**src/rtl/clint_pkg.sv**
```systemverilog
// Shared definitions for the core-local interrupt controller: register
// offsets, FSM state and decode encodings, and the byte-merge helper.
package clint_pkg;

  localparam logic [31:0] CLINT_MSIP_OFF     = 32'h0000_0000;
  localparam logic [31:0] CLINT_MTIMECMP_OFF = 32'h0000_4000;
  localparam logic [31:0] CLINT_MTIME_OFF    = 32'h0000_BFF8;

  typedef enum logic {
    IDLE = 1'b0,
    RESP = 1'b1
  } clint_state_t;

  typedef enum logic [1:0] {
    REG_MSIP     = 2'd0,
    REG_MTIMECMP = 2'd1,
    REG_MTIME    = 2'd2,
    REG_NONE     = 2'd3
  } clint_reg_t;

  // Replace each byte of old whose strobe is set with the matching byte of wdata.
  function automatic logic [63:0] clint_merge(input logic [63:0] old_val,
                                              input logic [63:0] wdata,
                                              input logic [7:0]  strb);
    logic [63:0] res;
    res = old_val;
    for (int i = 0; i < 8; i++) begin
      if (strb[i]) res[8*i +: 8] = wdata[8*i +: 8];
    end
    return res;
  endfunction

endpackage

```
**src/rtl/clint_sync2.sv**
```systemverilog
// Two-flop synchroniser for a single asynchronous level input; clears to 0
// on reset. Adds exactly two cycles of latency on each edge.
module clint_sync2 (
  input  logic clk,
  input  logic reset,
  input  logic i_d,
  output logic o_q
);

  logic r_meta;
  logic r_sync;

  // Shift the raw input through two flops to settle metastability.
  always_ff @(posedge clk or posedge reset) begin
    if (reset) begin
      r_meta <= 1'b0;
      r_sync <= 1'b0;
    end else begin
      r_meta <= i_d;
      r_sync <= r_meta;
    end
  end

  assign o_q = r_sync;

endmodule

```
**src/rtl/clint.sv**
```systemverilog
// Core-local interrupt controller: MSIP / MTIMECMP / MTIME registers behind a
// single-outstanding MMIO port, plus the timer, software and external
// interrupt levels fed to the CSR unit.
module clint
  import clint_pkg::*;
#(
  parameter logic [31:0] BASE_ADDR = 32'h0200_0000,
  parameter int          TICK_DIV  = 1,
  parameter int          ADDR_W    = 32
) (
  input  logic              clk,
  input  logic              reset,
  input  logic              req_valid,
  output logic              req_ready,
  input  logic [ADDR_W-1:0] req_addr,
  input  logic              req_write,
  input  logic [7:0]        req_strb,
  input  logic [63:0]       req_wdata,
  output logic              resp_valid,
  input  logic              resp_ready,
  output logic [63:0]       resp_rdata,
  output logic              resp_err,
  input  logic              ext_irq,
  output logic              trint,
  output logic              swint,
  output logic              exint,
  output logic [63:0]       mtime_o
);

  // A one-bit prescaler is kept even when TICK_DIV is 1 so the logic is uniform.
  localparam int PW = (TICK_DIV > 1) ? $clog2(TICK_DIV) : 1;

  clint_state_t r_state;
  logic         r_req_ready;
  logic         r_resp_valid;
  logic [63:0]  r_resp_rdata;
  logic         r_resp_err;

  logic         r_msip;
  logic [63:0]  r_mtime;
  logic [63:0]  r_mtimecmp;
  logic [PW-1:0] r_presc;
  logic         r_trint;
  logic         r_swint;

  logic              w_accept;
  logic [ADDR_W-1:0] w_offset;
  clint_reg_t        w_sel;
  logic [63:0]       w_rd_value;
  logic              w_wr_msip;
  logic              w_wr_mtimecmp;
  logic              w_wr_mtime;
  logic              w_tick;
  logic [PW-1:0]     w_presc_next;
  logic              w_msip_next;
  logic [63:0]       w_mtime_next;
  logic [63:0]       w_mtimecmp_next;

  assign w_accept = (r_state == IDLE) && req_valid;
  assign w_offset = req_addr - ADDR_W'(BASE_ADDR);

  // Decode the window offset and select the pre-update value for loads.
  always_comb begin
    w_sel      = REG_NONE;
    w_rd_value = 64'd0;
    if (w_offset == ADDR_W'(CLINT_MSIP_OFF)) begin
      w_sel      = REG_MSIP;
      w_rd_value = {63'd0, r_msip};
    end else if (w_offset == ADDR_W'(CLINT_MTIMECMP_OFF)) begin
      w_sel      = REG_MTIMECMP;
      w_rd_value = r_mtimecmp;
    end else if (w_offset == ADDR_W'(CLINT_MTIME_OFF)) begin
      w_sel      = REG_MTIME;
      w_rd_value = r_mtime;
    end
  end

  assign w_wr_msip     = w_accept && req_write && (w_sel == REG_MSIP);
  assign w_wr_mtimecmp = w_accept && req_write && (w_sel == REG_MTIMECMP);
  assign w_wr_mtime    = w_accept && req_write && (w_sel == REG_MTIME);

  // The prescaler wraps at TICK_DIV-1; that wrap is the mtime tick. An mtime
  // store restarts the prescaler and overrides any tick in the same cycle.
  assign w_tick       = (r_presc == PW'(TICK_DIV - 1));
  assign w_presc_next = (w_wr_mtime || w_tick) ? '0 : r_presc + PW'(1);

  assign w_msip_next     = (w_wr_msip && req_strb[0]) ? req_wdata[0] : r_msip;
  assign w_mtimecmp_next = w_wr_mtimecmp ? clint_merge(r_mtimecmp, req_wdata, req_strb)
                                         : r_mtimecmp;
  assign w_mtime_next    = w_wr_mtime ? clint_merge(r_mtime, req_wdata, req_strb)
                         : (w_tick ? r_mtime + 64'd1 : r_mtime);

  // Request/response handshake FSM with registered port outputs.
  always_ff @(posedge clk or posedge reset) begin
    if (reset) begin
      r_state      <= IDLE;
      r_req_ready  <= 1'b1;
      r_resp_valid <= 1'b0;
      r_resp_rdata <= 64'd0;
      r_resp_err   <= 1'b0;
    end else begin
      case (r_state)
        IDLE: begin
          if (req_valid) begin
            r_state      <= RESP;
            r_req_ready  <= 1'b0;
            r_resp_valid <= 1'b1;
            r_resp_rdata <= req_write ? 64'd0 : w_rd_value;
            r_resp_err   <= (w_sel == REG_NONE);
          end
        end
        RESP: begin
          if (resp_ready) begin
            r_state      <= IDLE;
            r_req_ready  <= 1'b1;
            r_resp_valid <= 1'b0;
            r_resp_rdata <= 64'd0;
            r_resp_err   <= 1'b0;
          end
        end
        default: begin
          r_state      <= IDLE;
          r_req_ready  <= 1'b1;
          r_resp_valid <= 1'b0;
        end
      endcase
    end
  end

  // Timer/soft-interrupt state and the registered interrupt levels, which are
  // computed from post-update values so they never lag the registers by more
  // than one cycle.
  always_ff @(posedge clk or posedge reset) begin
    if (reset) begin
      r_msip     <= 1'b0;
      r_mtime    <= 64'd0;
      r_mtimecmp <= 64'hFFFF_FFFF_FFFF_FFFF;
      r_presc    <= '0;
      r_trint    <= 1'b0;
      r_swint    <= 1'b0;
    end else begin
      r_msip     <= w_msip_next;
      r_mtime    <= w_mtime_next;
      r_mtimecmp <= w_mtimecmp_next;
      r_presc    <= w_presc_next;
      r_trint    <= (w_mtime_next >= w_mtimecmp_next);
      r_swint    <= w_msip_next;
    end
  end

  clint_sync2 u_ext_sync (
    .clk   (clk),
    .reset (reset),
    .i_d   (ext_irq),
    .o_q   (exint)
  );

  assign req_ready  = r_req_ready;
  assign resp_valid = r_resp_valid;
  assign resp_rdata = r_resp_rdata;
  assign resp_err   = r_resp_err;
  assign trint      = r_trint;
  assign swint      = r_swint;
  assign mtime_o    = r_mtime;

endmodule

```
**config.mk**
```make
export PLATFORM = asap7
export DESIGN_NAME = clint
export DESIGN_NICKNAME = d
export VERILOG_FILES = /design/src/rtl/clint_pkg.sv /design/src/rtl/clint_sync2.sv /design/src/rtl/clint.sv
export SDC_FILE = /design/constraint.sdc
export NUM_CORES = 1
export LEC_CHECK = 0
export BUFFER_PORTS_ARGS = -buffer_cell BUFx2_ASAP7_75t_R
export CORE_MARGIN = 2.5
export CORE_UTILIZATION = 30
export CORNER = TC
export DETAILED_ROUTE_END_ITERATION = 8
export PLACE_DENSITY = 0.5
export SYNTH_ARGS = -nofsm -noshare
export SYNTH_HDL_FRONTEND = slang
export SYNTH_SLANG_ARGS = --single-unit
```
**constraint.sdc**
```tcl
# times in ps, capacitances in fF
create_clock -name clk -period 2350 [get_ports clk]
set_input_delay 235 -clock clk [delete_from_list [all_inputs] [get_ports clk]]
set_output_delay 235 -clock clk [all_outputs]
set_load 5 [all_outputs]
```
==> results of run 1 <==
==> path summary, 6_finish.rpt <==
path                                              from                          to  slack [ps]  cells after the start
max                                          req_valid             trint$_DFF_PP0_        1491                     14
max in group asynchronous                        reset    r_mtimecmp[19]$_DFF_PP1_        1909                      3
min                        u_ext_sync.r_meta$_DFF_PP0_    u_ext_sync.o_q$_DFF_PP0_          47                      1
min reg2reg                u_ext_sync.r_meta$_DFF_PP0_    u_ext_sync.o_q$_DFF_PP0_          47                      1
min in group asynchronous                        reset  resp_rdata[50]$_DFFE_PP0P_         179                      2
max reg2reg                          r_state$_DFF_PP0_             trint$_DFF_PP0_        1578                     13
==> worst register-to-register path, stage by stage (launching register included) <==
cell and delay, ps:
DFFASRHQNx1 79, AND2x2 42, NAND2x1 63, OR5x1 142, BUFx3 96, OR2x2 50
OAI21x1 15, AO21x1 32, AO22x2 30, AO221x1 31, OR5x1 53, OR5x1 52
OR5x1 52, NAND2x1 13
==> where the power goes <==
group	leakage [nW]	switching, W	internal [W]
registers	33.8	0.000000328	0.0000689
clock network	10.0	0.0000431	0.0000535
logic	153	0.0000115	0.00000424
total	197	0.0000550	0.000127
==> cell usage in the layout (no fill, tap or decap), types with 5 or more instances in the layout <==
cell type	synthesis	final
BUFx2	98	244
INVx1	245	243
DFFASRHQNx1	200	200
TIEHIx1	1	200
OA21x2	80	80
AO22x1	76	76
OAI22x1	73	73
OAI21x1	72	72
NAND2x1	68	68
OR3x1	67	67
AO21x1	63	63
NOR2x1	59	59
OR4x1	53	53
OR2x2	43	43
AND2x2	32	32
XNOR2x2	27	27
OA211x2	26	26
OR5x1	23	23
AND3x1	23	23
AO32x1	18	18
AOI22x1	18	18
BUFx16f	0	16
NOR3x1	13	13
AOI21x1	13	13
AO221x1	8	8
MAJx2	8	8
AO211x2	7	7
BUFx3	10	7
AND4x1	6	6
OR4x2	6	6
AOI221x1	6	6
NAND3x1	5	5
==> cells in the mapped netlist (all sizes together) <==
library cell | number | area, sq um
OA31 | 3 | 0.656
AOI211 | 1 | 0.175
DFFASRHQN | 200 | 75.8
AO31 | 2 | 0.467
AO21 | 63 | 5.51
AOI21 | 13 | 1.52
OAI21 | 72 | 8.40
OA22 | 3 | 0.437
AND2 | 32 | 2.80
AOI22 | 18 | 2.62
AO221 | 8 | 1.17
AO22 | 77 | 10.1
MAJ | 8 | 1.05
OA33 | 1 | 0.146
NAND3 | 5 | 0.802
AO211 | 7 | 1.63
OA21 | 80 | 8.16
NOR2 | 59 | 5.16
OAI22 | 73 | 10.6
OR5 | 24 | 2.81
AND4 | 6 | 0.612
OR4 | 59 | 6.11
BUF | 129 | 10.9
XNOR2 | 28 | 4.51
AND5 | 2 | 0.233
OA221 | 1 | 0.233
NOR3 | 13 | 2.08
XOR2 | 4 | 0.656
NAND2 | 68 | 5.95
INV | 245 | 10.7
OA211 | 26 | 3.03
OR3 | 69 | 6.09
OA222 | 1 | 0.175
TIEHI | 1 | 0.0437
AOI221 | 6 | 1.22
OR2 | 47 | 4.23
AND3 | 25 | 2.22
AO32 | 18 | 2.10
==> area by class of cell <==
cell class,instances,area [sq um]
Tap cell,238,6.94
Tie cell,200,8.75
Clock buffer,20,5.73
Timing Repair Buffer,252,18.6
Fill cell,3365,431
Inverter,245,10.8
Clock inverter,10,0.889
Multi-Input combinational cell,922,104
Sequential cell,200,75.8
==> routing by layer <==
metal / wire [um] / up-vias / share of wire, % / GRT usage (%)
M1: - / 5688 / - / -
M6: 0 / 0 / 0 / 0
M5: 349 / 4 / 5.3 / 3.10
M4: 656 / 192 / 9.9 / 3.34
M7: 0 / - / 0 / 0
M3: 3160 / 995 / 48 / 16.0
M2: 2450 / 9153 / 37 / 17.1
==> cells by family after synthesis <==
| family | after synthesis |
|---|---|
| and+or+nand+nor | 409 |
| AOI/OAI and AO/OA | 473 |
| DFF | 200 |
| xor gates and xnor gates | 32 |
| other | 1 |
| adders and majority gates | 8 |
| buffers and inverters | 374 |
==> stage by stage <==
step	instance area (sq um)	instances	total power, W	utilization [%]	hold WS, ps
after floorplan	210	1696	0.0000806	-	46.6
after global placement	225	2057	0.0000869	33.9	47.4
after detailed placement	225	2057	0.0000870	33.9	47.7
after CTS	231	2087	0.000184	34.9	47.4
after global routing	231	2087	0.000187	34.9	48.0
final	231	2087	0.000182	34.9	46.9
==> reports/metrics.cfg, run 1 <==
[synth]
ys_warn_count = 1
synth_seq_cells = 200
yosys.area_share.simple_pct = 19.4
synthesis.area_sq_um = 201
synthAdderAreaFrac_pct = 0.522
synth_compound_area_share_pct = 29.0
synth-xor-area-share_pct = 2.57
synth_comb_area_leader = compound AO/OA/AOI/OAI gates
syn_avg_cell_area_sq_um = 0.134
synth.distinct_cells = 51
synth_seq_area_share_pct = 37.7
syn_inst = 1497

[drt]
drt_iter0_markers = 333
vias_per_cell = 7.68
vias = 16000
routedWlPerCell_um = 3.17
first_pass_iters = 4
routed_wl_um = 6620
drc = 0
ant_nets = 0

[critical_path]
cp.required_ps = 2407
worstPathArrival_ps = 916
critPathCaptureType = flip-flop
cpMostUsedCell = OR5x1
critPathLaunchType = primary input
worstPathMaxFanout = 36
critical_path.max_stage_delay_ps = 140
worstPathCellList = BUFx2 > AND2x2 > NAND2x1 > OR5x1 > BUFx3 > OR2x2 > OAI21x1 > AO21x1 > AO22x2 > AO221x1 > OR5x1 > OR5x1 > OR5x1 > NAND2x1
path_buf_inv = 2
criticalPathCategory = in2reg
crit_family = simple AND/OR/NAND/NOR gates
slowest_stage = OR5x1

[global_routing]
grt_pass1_wl_um = 9400
grt_overflow = 0
grt_pass1_vias = 14300
grt_util_all_layers_pct = 8.09
grt_max_degree = 88

[pwr]
p_per_area_nw_per_um2 = 786
ir_worst_vdd_mv = 0.449
p_leak_nw = 197

[sta]
fin_ws_ps = 1491
period_needed_ps = 859
report.final.slew_viol_count = 0
rsz0062_at_grt = no
slew_headroom_pct = 7.70
skew_ps = 8.36
max_freq_mhz = 1160
setup_viol = 0
final_hold_viol_count = 0
worstMarginPinSlew_ps = 295
finalSetupTns_ps = 0
min_period_over_period_pct = 36.6

[floorplanning]
ioPinCount = 244
fp.dieH_um = 30.9
dieArea_sq_um = 955
initial_utilization_pct = 30.4
coreArea_sq_um = 662
rows = 95
dieWidth_um = 30.9

[placed_design]
hpwl_um = 5130
gp_congestion = 0.588
pre_cts_ws_ps = 1423
port_buffers = 243

[clocking]
cts_sinks = 200
htreeDepth = 4
numCtsBuffers = 17
postCtsSetupRepairBufs = 0
clockBufferDepth = 2
cts.clk_slew.worst_paths_ps = 15
ctsHoldBuffers = 0
root_buffer = BUFx8
insertion_delay_ps = 85
postCtsResizedCells = 0
cts_tree = done

[outcome]
status = finished, final reports clean

[cells_and_area]
nets = 1948
areaGrowthSynthToFinish_pct = 14.9
diodes = 0
drive_gt1_share_pct = 29.0

[job]
maxCapViolations = 0

[min_path]
hold_class = reg2reg

Power figures use the tool's default switching activity.
==> run 2, diff against run 1 <==
==> constraint.sdc (replaced) <==
# times in ps, capacitances in fF
create_clock -name clk -period 860 [get_ports clk]
set_input_delay 86 -clock clk [delete_from_list [all_inputs] [get_ports clk]]
set_output_delay 86 -clock clk [all_outputs]
set_load 5 [all_outputs]
==> reports/metrics.cfg, run 2 (synthesized netlist as in run 1, its figures left out) <==
[outcome]
status = finished, final reports clean

[floorplanning]
ioPinCount = 244
dieWidth_um = 30.9
rows = 95
coreArea_sq_um = 662
fp.dieH_um = 30.9
initial_utilization_pct = 30.4
dieArea_sq_um = 955

[cells_and_area]
diodes = 0
final_cell_mix = 244 x BUFx2, 243 x INVx1, 200 x DFFASRHQNx1, 200 x TIEHIx1, 80 x OA21x2
multi_input_area_sq_um = 104
fin_util_pct = 35.1
final_common_cell = BUFx2
areaGrowthSynthToFinish_pct = 15.5
fillers = 3328
drive_gt1_share_pct = 29.2
nets = 1952
seqCellArea_sq_um = 75.8
final_area_sq_um = 232

[global_routing]
gr-usage-m2_pct = 17.4
grt_max_degree = 93
m4_usage_pct = 3.03
grt_use_m3_pct = 16.1
grt_pass1_wl_um = 9410
grt_overflow = 0
grt_util_all_layers_pct = 8.08
gr-max-usage-layer = M2
grt_pass1_vias = 14100

[critical_path]
path_buf_inv = 1
cpMostUsedCell = OR5x1
worstPathMaxFanout = 25
worstPathCellList = AND2x2 > NAND2x1 > OR5x1 > BUFx3 > OR2x2 > OAI21x1 > AO21x1 > AO22x2 > AO221x1 > OR5x1 > OR5x1 > OR5x1 > NAND2x1
critical_path.max_stage_delay_ps = 97
cp.required_ps = 926
slowest_stage = OR5x1
crit_family = simple AND/OR/NAND/NOR gates
criticalPathCategory = reg2reg
worstPathArrival_ps = 765
critPathCaptureType = flip-flop
critPathLaunchType = flip-flop

[drt]
routed_wl_um = 6630
vias = 16100
routedWlPerCell_um = 3.17
first_pass_iters = 4
vias_per_cell = 7.70
drc = 0
ant_nets = 0
drt_iter0_markers = 291

[clocking]
cts_tree = done
numCtsBuffers = 17
postCtsSetupRepairBufs = 0
root_buffer = BUFx8
cts.clk_slew.worst_paths_ps = 19
insertion_delay_ps = 92
cts_sinks = 200
clockBufferDepth = 2
htreeDepth = 4

[placed_design]
port_buffers = 243
hpwl_um = 5130
gp_congestion = 0.569
postPlaceCellArea_sq_um = 225

[sta]
setup_viol = 0
report.final.slew_viol_count = 0
worstMarginPinSlew_ps = 279
rsz0062_at_grt = no
final_hold_viol_count = 0
slew_headroom_pct = 12.7
max_freq_mhz = 1430
skew_ps = 16.0
finalSetupTns_ps = 0
period_needed_ps = 698
min_period_over_period_pct = 81.2

[min_path]
hold_class = in2async

[pwr]
ir_worst_vdd_mv = 1.38
p_per_area_nw_per_um2 = 2200
p_leak_nw = 198

[job]
maxCapViolations = 0

-- run 2: cell count changes in the layout (fill, tap and decap cells not counted) --
cell / previous run / this run
BUFx10: 0 / 3
INVx3: 4 / 1
BUFx3: 7 / 9
INVx4: 4 / 2
INVx5: 1 / 3
BUFx6f: 2 / 3
BUFx8: 3 / 4
CKINVDCx6p67: 0 / 1
INVx6: 2 / 1
-- run 2: worst paths after layout --
path,startpoint,to,slack [ps],cells after the start
hold reg to reg,u_ext_sync.r_meta$_DFF_PP0_,u_ext_sync.o_q$_DFF_PP0_,48,1
setup / recovery,r_state$_DFF_PP0_,trint$_DFF_PP0_,162,13
max in group asynchronous,reset,r_mtimecmp[20]$_DFF_PP1_,620,3
hold / removal,reset,resp_rdata[52]$_DFFE_PP0P_,5,2
setup reg to reg,r_state$_DFF_PP0_,trint$_DFF_PP0_,162,13
min in group clk,req_valid,req_ready$_DFFE_PP1P_,9,2
-- run 2: cell type report --
| type | count | share of cell area [%] |
|---|---|---|
| Sequential cell | 200 | 32.6 |
| Inverter | 245 | 4.65 |
| Multi-Input combinational cell | 922 | 44.6 |
| Tie cell | 200 | 3.76 |
| Timing Repair Buffer | 256 | 8.18 |
| Tap cell | 238 | 2.99 |
| Clock inverter | 7 | 0.389 |
| Clock buffer | 23 | 2.77 |
-- run 2: stage by stage --
stage                     total power (W)  hold WS [ps]  setup WS (ps)  cells
after floorplan                  0.000220          46.6            252   1696
after global placement           0.000237          47.7            138   2060
after detailed placement         0.000238          48.5            130   2060
after CTS                        0.000518          5.16            169   2091
after global routing             0.000528          2.24            140   2091
final                            0.000512          5.29            162   2091
-- run 2: per-layer routing --
metal  up-vias  wire [um]  part of all wire [%]
M7           -          0                     0
M6           0          0                     0
M5           0        328                   4.9
M4         190        616                   9.3
M3         954       3180                    48
M2        9262       2510                    38
M1        5696          -                     -
-- run 2: what timing repair did --
item / 4_1_cts / 5_1_grt
hold buffers: 1 / 0
resized for setup: 0 / 0
endpoints found under the hold margin: 1 / 0
-- run 2: report_power, final --
part / leakage (nW) / switching, W / internal, W
clock network: 10.9 / 0.000117 / 0.000163
logic: 154 / 0.0000323 / 0.0000116
registers: 33.8 / 0.000000869 / 0.000188
==> run 3, diff against run 2 <==
--- a/config.mk
+++ b/config.mk
@@ -10,7 +10,7 @@
 export CORE_UTILIZATION = 30
 export CORNER = TC
 export DETAILED_ROUTE_END_ITERATION = 8
-export PLACE_DENSITY = 0.5
+export PLACE_DENSITY = 0.52
 export SYNTH_ARGS = -nofsm -noshare
 export SYNTH_HDL_FRONTEND = slang
 export SYNTH_SLANG_ARGS = --single-unit
==> constraint.sdc (replaced) <==
# times in ps, capacitances in fF
create_clock -name clk -period 590 [get_ports clk]
set_input_delay 59 -clock clk [delete_from_list [all_inputs] [get_ports clk]]
set_output_delay 59 -clock clk [all_outputs]
set_load 5 [all_outputs]
==> reports/metrics.cfg, run 3 (synthesized netlist as in run 1, its figures left out) <==
[job]
maxCapViolations = 0

[drt]
drt_iter0_markers = 304
drc = 0
ant_nets = 0
first_pass_iters = 4
routedWlPerCell_um = 2.90
vias = 17300
routed_wl_um = 6880
vias_per_cell = 7.27

[min_path]
hold_end = r_mtimecmp[54]$_DFF_PP1_
worstHoldStart = req_wdata[54]
hold_depth = 3
hold_class = in2reg

[global_routing]
grt_util_all_layers_pct = 8.46
grt_overflow = 0
grt_max_degree = 96
grt_use_m3_pct = 17.1
m4_usage_pct = 3.09
grt_pass1_wl_um = 9890
gr-usage-m2_pct = 17.9
gr-max-usage-layer = M2
grt_pass1_vias = 15700

[critical_path]
r2r_start = mtime_o[36]$_DFF_PP0_
critPathCaptureType = flip-flop
reg2reg_to = trint$_DFF_PP0_
rrSetupSlack_ps = 11
critPathLaunchType = flip-flop
r2r_cells = 14
cp.required_ps = 652
crit_start = mtime_o[36]$_DFF_PP0_
worstPathMaxFanout = 3
criticalPathCategory = reg2reg
worstPathArrival_ps = 641

[clocking]
htreeDepth = 4
cts.clk_slew.worst_paths_ps = 15
root_buffer = BUFx8
clockBufferDepth = 2
cts_sinks = 200
cts_tree = done
insertion_delay_ps = 93
numCtsBuffers = 17

[outcome]
status = finished, final reports clean

[cells_and_area]
drive_gt1_share_pct = 38.8
final_cell_mix = 269 x BUFx2, 247 x BUFx3, 243 x INVx1, 200 x DFFASRHQNx1, 200 x TIEHIx1
diodes = 0
nets = 2236
final_area_sq_um = 259
instances_no_fill = 2376
areaGrowthSynthToFinish_pct = 28.5
fillers = 3501
final_common_cell = BUFx2

[pwr]
swShare_pct = 30.8
p_int_w = 0.000512
ir_worst_vdd_mv = 2.08
switching_power_w = 0.000227
combPwrFrac_pct = 9.5
power_w = 0.000739
p_leak_nw = 257
clockPowerShare_pct = 53.3
p_per_area_nw_per_um2 = 2860
power_frac_seq_pct = 37.2

[sta]
worstMarginPinSlew_ps = 224
final_hold_viol_count = 0
report.final.slew_viol_count = 0
skew_ps = 16.5
period_needed_ps = 579
min_period_over_period_pct = 98.2
rsz0062_at_grt = no
max_freq_mhz = 1730
slew_headroom_pct = 30.0
whs_ps = 4.21
setup_viol = 0

[floorplanning]
coreArea_sq_um = 662
rows = 95
dieArea_sq_um = 955
initial_utilization_pct = 30.4
ioPinCount = 244
fp.dieH_um = 30.9
dieWidth_um = 30.9

[placed_design]
postPlaceCellArea_sq_um = 248
hpwl_um = 5570
place_inst = 2307
port_buffers = 243
gp_congestion = 0.574

[run 3: changes by cell type in the layout (fill, tap and decap cells not counted), moves of 2 or more]
cell | previous run | this run
BUFx2 | 244 | 269
BUFx3 | 9 | 247
INVx3 | 1 | 3
INVx6 | 1 | 3
BUFx10 | 3 | 1
CKINVDCx5p33 | 0 | 3
BUFx6f | 3 | 23
[run 3: timing repair]
item	in CTS	in global routing
setup buffers	3	10
endpoints found under the hold margin	39	7
pin swaps	13	17
hold buffers	18	7
resized for setup	0	5
gates cloned	0	0
setup endpoints to repair	1	1
[run 3: worst max-delay path by stage]
stage | cells past startpoint | to
finish | 14 | trint$_DFF_PP0_
global route | 14 | trint$_DFF_PP0_
CTS | 13 | trint$_DFF_PP0_
detailed placement | 15 | trint$_DFF_PP0_
global placement | 14 | trint$_DFF_PP0_
floorplan | 15 | trint$_DFF_PP0_
[run 3: per-stage QoR]
stage | setup slack (ps) | utilization, % | setup TNS, ps
3_5_place_dp | -23.1 | 37.4 | -23.1
3_3_place_gp | -17.8 | 37.4 | -17.8
5_1_grt | 0.241 | 39.1 | 0
4_1_cts | -6.31 | 38.8 | -6.31
6_report | 10.7 | 39.1 | 0
2_1_floorplan | -5.11 | - | -5.11
[run 3: layout make-up]
class	count	area [sq um]	share of cell area (%)
clock inverter	11	1.71	0.659
timing repair buffer	540	45.1	17.5
inverter	245	10.8	4.18
tie	200	8.75	3.38
sequential	200	75.8	29.3
clock buffer	20	5.73	2.22
multi-input combinational	922	104	40.1
tap	238	6.94	2.68
[run 3: power groups by stage]
| stage | clock, W | sequential (W) | combinational, W |
|---|---|---|---|
| after floorplan | 0 | 0.000282 | 0.0000379 |
| after global placement | 0 | 0.000282 | 0.0000664 |
| after detailed placement | 0 | 0.000282 | 0.0000667 |
| after CTS | 0.000401 | 0.000275 | 0.0000689 |
| after global routing | 0.000415 | 0.000274 | 0.0000750 |
| final | 0.000394 | 0.000275 | 0.0000699 |
[run 3: routing by layer]
metal  vias to the layer above  wire length, um
M1                        6265                -
M2                        9769             2510
M3                        1058             3340
M4                         177              676
M5                           4              354
M6                           0                0
M7                           -                0
[run 3: critical path: stages, from the launching register on]
cell and delay, ps:
DFFASRHQNx1 62, BUFx3 25, BUFx3 20, OR4x2 44
OR5x1 49, OR3x1 30, OR3x1 38, OR4x1 39
OA211x2 39, AND2x2 21, OR5x1 39, OR4x2 47
OR3x1 39, OR5x1 45, NAND2x1 13
